### config.mk
export PLATFORM = asap7
export DESIGN_NAME = ak16_mem_arbiter
export DESIGN_NICKNAME = d
export VERILOG_FILES = /design/src/rtl/ak16_mem_pkg.sv /design/src/rtl/ak16_mem_arbiter.sv
export SDC_FILE = /design/constraint.sdc
export NUM_CORES = 1
export LEC_CHECK = 0
export BUFFER_PORTS_ARGS = -buffer_cell BUFx4_ASAP7_75t_R
export CAP_MARGIN = 20
export CORE_MARGIN = 2.5
export CORE_UTILIZATION = 35
export CORNER = WC
export CTS_CLUSTER_SIZE = 8
export DETAILED_ROUTE_END_ITERATION = 10
export PLACE_DENSITY = 0.87
export SKIP_LAST_GASP = 1
export SLEW_MARGIN = 20
export SYNTH_ARGS = -nofsm -noshare
export SYNTH_HDL_FRONTEND = slang
export SYNTH_SLANG_ARGS = --single-unit
### constraint.sdc
# times in ps, capacitances in fF
create_clock -name clk -period 413 [get_ports clk]
set_clock_uncertainty 10 [all_clocks]
set_input_delay 82.6 -clock clk [delete_from_list [all_inputs] [get_ports clk]]
set_output_delay 82.6 -clock clk [all_outputs]
set_load 1 [all_outputs]
### src/rtl/ak16_mem_pkg.sv
// ============================================================================
// Module  : ak16_mem_pkg
// Brief   : Shared types and constants for the AK16 unified-memory arbiter.
// Revision: 1.0 - initial release
// ============================================================================
`default_nettype none

package ak16_mem_pkg;

  // Arbiter FSM: IDLE arbitrates and issues, WAIT runs the read latency.
  typedef enum logic {
    IDLE = 1'b0,
    WAIT = 1'b1
  } state_t;

  // Which port owns the read currently in flight.
  typedef enum logic {
    OWN_IF = 1'b0,
    OWN_DM = 1'b1
  } owner_t;

  // Default bus widths.
  localparam int ADDR_W_DEF = 16;
  localparam int DATA_W_DEF = 16;

  // Legal ranges for the timing parameters.
  localparam int LAT_MIN    = 1;
  localparam int LAT_MAX    = 4;
  localparam int STARVE_MIN = 1;
  localparam int STARVE_LIM = 15;

  // Pin a parameter into its legal range so counter widths stay valid.
  function automatic int clamp_int(input int v, input int lo, input int hi);
    if (v < lo) return lo;
    if (v > hi) return hi;
    return v;
  endfunction

endpackage

`default_nettype wire

### src/rtl/ak16_mem_arbiter.sv
// ============================================================================
// Module  : ak16_mem_arbiter
// Brief   : Single-outstanding arbiter between the IF (read-only) and DM
//           (read/write) ports of a fixed-latency unified memory. DM has
//           priority; a streak counter guarantees IF a win after STARVE_MAX
//           consecutive contested DM grants. IF reads can be flushed.
// Revision: 1.0 - initial release
// ============================================================================
`default_nettype none

module ak16_mem_arbiter
  import ak16_mem_pkg::*;
#(
  parameter int ADDR_W     = ADDR_W_DEF,
  parameter int DATA_W     = DATA_W_DEF,
  parameter int LAT        = 2,
  parameter int STARVE_MAX = 4
) (
  input  logic              clk,
  input  logic              rst,
  // Instruction-fetch port
  input  logic              if_req,
  input  logic [ADDR_W-1:0] if_addr,
  input  logic              if_flush,
  output logic              if_gnt,
  output logic              if_rvalid,
  output logic [DATA_W-1:0] if_rdata,
  // Data-memory port
  input  logic              dm_req,
  input  logic              dm_we,
  input  logic [ADDR_W-1:0] dm_addr,
  input  logic [DATA_W-1:0] dm_wdata,
  output logic              dm_gnt,
  output logic              dm_rvalid,
  output logic [DATA_W-1:0] dm_rdata,
  // Memory macro
  output logic              mem_en,
  output logic              mem_we,
  output logic [ADDR_W-1:0] mem_addr,
  output logic [DATA_W-1:0] mem_wdata,
  input  logic [DATA_W-1:0] mem_rdata,
  // Status
  output logic              busy
);

  // Parameters are pinned into range so the narrow counters cannot overflow.
  localparam logic [2:0] c_lat    = 3'(clamp_int(LAT, LAT_MIN, LAT_MAX));
  localparam logic [3:0] c_starve = 4'(clamp_int(STARVE_MAX, STARVE_MIN, STARVE_LIM));

  state_t     r_state;
  owner_t     r_owner;
  logic [2:0] r_cnt;
  logic [3:0] r_streak;
  logic       r_drop;

  logic w_if_eff;
  logic w_idle;
  logic w_dm_win;
  logic w_if_win;
  logic w_done;
  logic w_if_rv;
  logic w_dm_rv;

  // Arbitration: DM wins ties unless IF has been starved STARVE_MAX times.
  always_comb begin
    w_if_eff = if_req & ~if_flush;
    w_idle   = (r_state == IDLE) & ~rst;
    w_dm_win = w_idle & dm_req & ~(w_if_eff & (r_streak == c_starve));
    w_if_win = w_idle & w_if_eff & ~w_dm_win;
    w_done   = (r_state == WAIT) & (r_cnt == 3'd1) & ~rst;
    // A flush in the completion cycle itself also discards the IF data.
    w_if_rv  = w_done & (r_owner == OWN_IF) & ~r_drop & ~if_flush;
    w_dm_rv  = w_done & (r_owner == OWN_DM);
  end

  // Grant, memory-side mux and response outputs; everything idles at zero.
  always_comb begin
    if_gnt    = w_if_win;
    dm_gnt    = w_dm_win;
    mem_en    = w_if_win | w_dm_win;
    mem_we    = w_dm_win & dm_we;
    mem_addr  = '0;
    mem_wdata = '0;
    if (w_dm_win) begin
      mem_addr = dm_addr;
      if (dm_we) mem_wdata = dm_wdata;
    end else if (w_if_win) begin
      mem_addr = if_addr;
    end
    if_rvalid = w_if_rv;
    dm_rvalid = w_dm_rv;
    if_rdata  = w_if_rv ? mem_rdata : '0;
    dm_rdata  = w_dm_rv ? mem_rdata : '0;
    busy      = (r_state != IDLE);
  end

  // FSM, latency counter, owner/drop tracking and the starvation streak.
  always_ff @(posedge clk or posedge rst) begin
    if (rst) begin
      r_state  <= IDLE;
      r_owner  <= OWN_IF;
      r_cnt    <= 3'd0;
      r_streak <= 4'd0;
      r_drop   <= 1'b0;
    end else begin
      case (r_state)
        IDLE: begin
          if (w_dm_win) begin
            if (w_if_eff && (r_streak != c_starve)) begin
              r_streak <= r_streak + 4'd1;
            end
            // Writes complete in the grant cycle; only reads wait.
            if (!dm_we) begin
              r_owner <= OWN_DM;
              r_cnt   <= c_lat;
              r_drop  <= 1'b0;
              r_state <= WAIT;
            end
          end else if (w_if_win) begin
            r_streak <= 4'd0;
            r_owner  <= OWN_IF;
            r_cnt    <= c_lat;
            r_drop   <= 1'b0;
            r_state  <= WAIT;
          end
        end
        WAIT: begin
          r_cnt <= r_cnt - 3'd1;
          if (if_flush && (r_owner == OWN_IF)) begin
            r_drop <= 1'b1;
          end
          // The full latency is always consumed, dropped or not.
          if (r_cnt == 3'd1) begin
            r_cnt   <= 3'd0;
            r_drop  <= 1'b0;
            r_state <= IDLE;
          end
        end
        default: begin
          r_state <= IDLE;
        end
      endcase
    end
  end

endmodule

`default_nettype wire

==> metrics.yaml <==
status:
  status: "finished with violations"
  violations: "setup timing"
global_route:
  overflow: 0
  grt_usage_pct: 7.35
  grt_pass1_vias: 2302
  grt_pass1_wl_um: 1340
  grt_max_degree: 11
setup_path:
  critPathKind: "reg -> out"
  critPathMaxFanout: 8
  cp_top_family: "flip-flops"
  max_stage_delay_ps: 103
  critPathArrivalTime_ps: 414
  path_cells: "BUFx3, AND2x4, AO31x2, NAND2x2, INVx3, AO32x1, BUFx4f"
  critPathCaptureType: "output port"
  timing.critical_path.slowest_stage_cell: "DFFASRHQNx1"
  cp_data_required_time_ps: 320
  crit_path_start_kind: "flop"
  crit_buf_inv: 3
power_and_ir_drop:
  power_density_nw_per_um2: 5220
  combPwrFrac_pct: 68.4
  pwr-share-clk_pct: 9.5
  swShare_pct: 35.5
  ir_drop_v: 0.00195
  pwr-share-seq_pct: 22.0
  p_sw_w: 0.0000757
  p_total_w: 0.000214
  power.internal_w: 0.000137
  leakage_nw: 915
sta:
  setup_viol: 70
  setup_ws_ps: -93.7
  drv_slew: 0
  relSlewSlack_pct: 73.5
  fmax_mhz: 1970
  setup_tns_ps: -5467
  post-route-period-util_pct: 123
  layout_min_cycle_time_ps: 507
  finalHoldViolCount: 0
  worst_slew_pin_slew_ps: 84.7
  rsz0062_at_grt: "true"
synthesis:
  yosysSeqAreaShare_pct: 20.7
  yosysMostFrequentCell: "AND2x2"
  netlist_instances: 156
  netlist_top_cells_count: "AND2x2, BUFx2, AO32x1"
  synth_cell_type_count: 32
  syn_avg_cell_area_um2: 0.117
  synth_top_area_share_pct: 20.7
  ys_ff_latch: 10
  synthFlopType: "DFFASRHQNx1"
  synth-async-reset-ratio_pct: 100
  ys_warn_count: 1
  yosysTopAreaCell: "DFFASRHQNx1"
  synthesis.area_um2: 18.3
  synth.area.top_cells: "DFFASRHQNx1, AND2x2, AO32x1"
detailed_routing:
  antenna_left: 0
  vias_per_cell: 6.00
  first_iter_violations: 40
  drc_errors: 0
  wl_m4_um: 215
  vias: 2239
  dr_wl_m3_um: 377
  routed_wl_um: 949
  first_pass_iters: 4
  m2_length_um: 265
  avgRoutedWirePerCell_um: 2.54
final_layout:
  ff_latch_area_um2: 3.79
  drive_above_1_share_pct: 79.1
  fillCellCount: 211
  antenna_cells: 0
  fin_util_pct: 81.2
  finalNonFillerCells: 373
  syn2layout_area_growth_pct: 123
  final_nets: 392
  multi_input_comb_area_um2: 14.5
placed_design:
  dp.cells: 354
  pre_cts_ws_ps: -33.5
  post-dp-hpwl_um: 751
  portBuffers: 140
  gp_congestion: 0.515
die:
  initial_utilization_pct: 36.4
  die_y_um: 12.2
  die_x_um: 12.2
  core-area_um2: 50.4
  rows: 26
  io_pins: 141
  die-area_um2: 150
clocking:
  clock-root-buffer: "BUFx2"
  clkSinkCount: 10
  cts_htree_levels: 1
  numCtsBuffers: 3
  insertion_delay_ps: 59
  tritoncts: "done"
  clock_path_buffers: 2
  clk_pin_slew_ps: 33
flow_run:
  maxCapViolCount: 0
hold_path:
  hold_path_class: "in -> async"
## final cells by class
class                           instances  share of cell area [%]
Clock buffer                            4                   0.961
Tap cell                               52                    3.70
Tie cell                               10                    1.07
Multi-Input combinational cell        110                    35.5
Timing Repair inverter                  2                   0.320
Inverter                               13                    1.67
Timing Repair Buffer                  172                    47.6
Sequential cell                        10                    9.26
## worst reg2reg max path, stage by stage, from the launching register on
cell and delay [ps]:
DFFASRHQNx1 107, INVx4 16, BUFx2 42, OR5x1 102, XOR2x2 66, AND2x2 29
## cell usage in the layout (no fill, tap or decap), types with 2 or more instances in the layout
cell type and count:
DFFASRHQNx1 10, TIEHIx1 10, INVx4 2, INVx3 2, BUFx4f 16, AND3x4 6, OA21x2 3, BUFx6f 52
AO32x1 16, OR3x1 2, NAND2x1 4, BUFx4 80, AND2x4 44, BUFx3 8, AO221x1 2, OR2x2 3
AO31x2 2, AND2x2 8, INVx1 10, BUFx2 19, AND3x1 3, OAI21x1 4
## state kept, by name, indices dropped and copies added, names as in the netlist
| name | count |
|---|---|
| busy | 1 |
| r_cnt | 3 |
| r_drop | 1 |
| r_owner | 1 |
| r_streak | 4 |
## power groups by stage
stage                Clock, W  Sequential, W  Combinational [W]
CTS                 0.0000204      0.0000469           0.000142
detailed placement          0      0.0000473           0.000124
finish              0.0000204      0.0000470           0.000146
global placement            0      0.0000471           0.000122
global route        0.0000211      0.0000479           0.000152
floorplan                   0      0.0000529          0.0000705
## timing repair
action | CTS | global route
pin swaps | 48 | 34
endpoints found under the setup margin | 70 | 70
cloned | 10 | 1
hold buffers | 0 | 0
setup buffers | 3 | 1
gates resized for setup | 123 | 34
## kinds of logic (layout without fill, tap and decap cells)
group,after synthesis,count (layout),share of synthesized area (%)
and+or+nand+nor,74,78,40.7
buffers and inverters,39,191,16.4
AOI/OAI and AO/OA,31,31,21.2
DFF,10,10,20.7
other,1,10,0.239
xor gates and xnor gates,1,1,0.875
## stage by stage
stage	hold slack, ps	area (µm²)
after global placement	79.8	34.8
after CTS	57.8	39.6
after floorplan	59.6	19.6
after detailed placement	81.5	34.8
final	57.7	41.0
after global routing	58.1	41.0
## metal layers
| metal | GRT usage (%) | share of wire (%) | vias to the layer above |
|---|---|---|---|
| M1 | - | - | 848 |
| M2 | 11.0 | 28 | 1135 |
| M3 | 12.4 | 40 | 200 |
| M4 | 9.26 | 23 | 56 |
| M5 | 4.27 | 9.5 | 0 |
| M6 | 0 | 0 | 0 |
| M7 | 0 | 0 | - |
## final timing paths
path | startpoint | cells after the start | slack, ps | endpoint
max | r_streak[1] | 7 | -94 | mem_addr[10]
min reg2reg | r_drop | 1 | 80 | r_drop
min in group clk | dm_we | 3 | 80 | busy
min | rst | 3 | 58 | r_owner
max reg2reg | busy | 5 | 13 | r_streak[1]
max in group asynchronous | rst | 3 | 291 | r_streak[2]
Note: power is estimated with default switching activity, not from simulation.
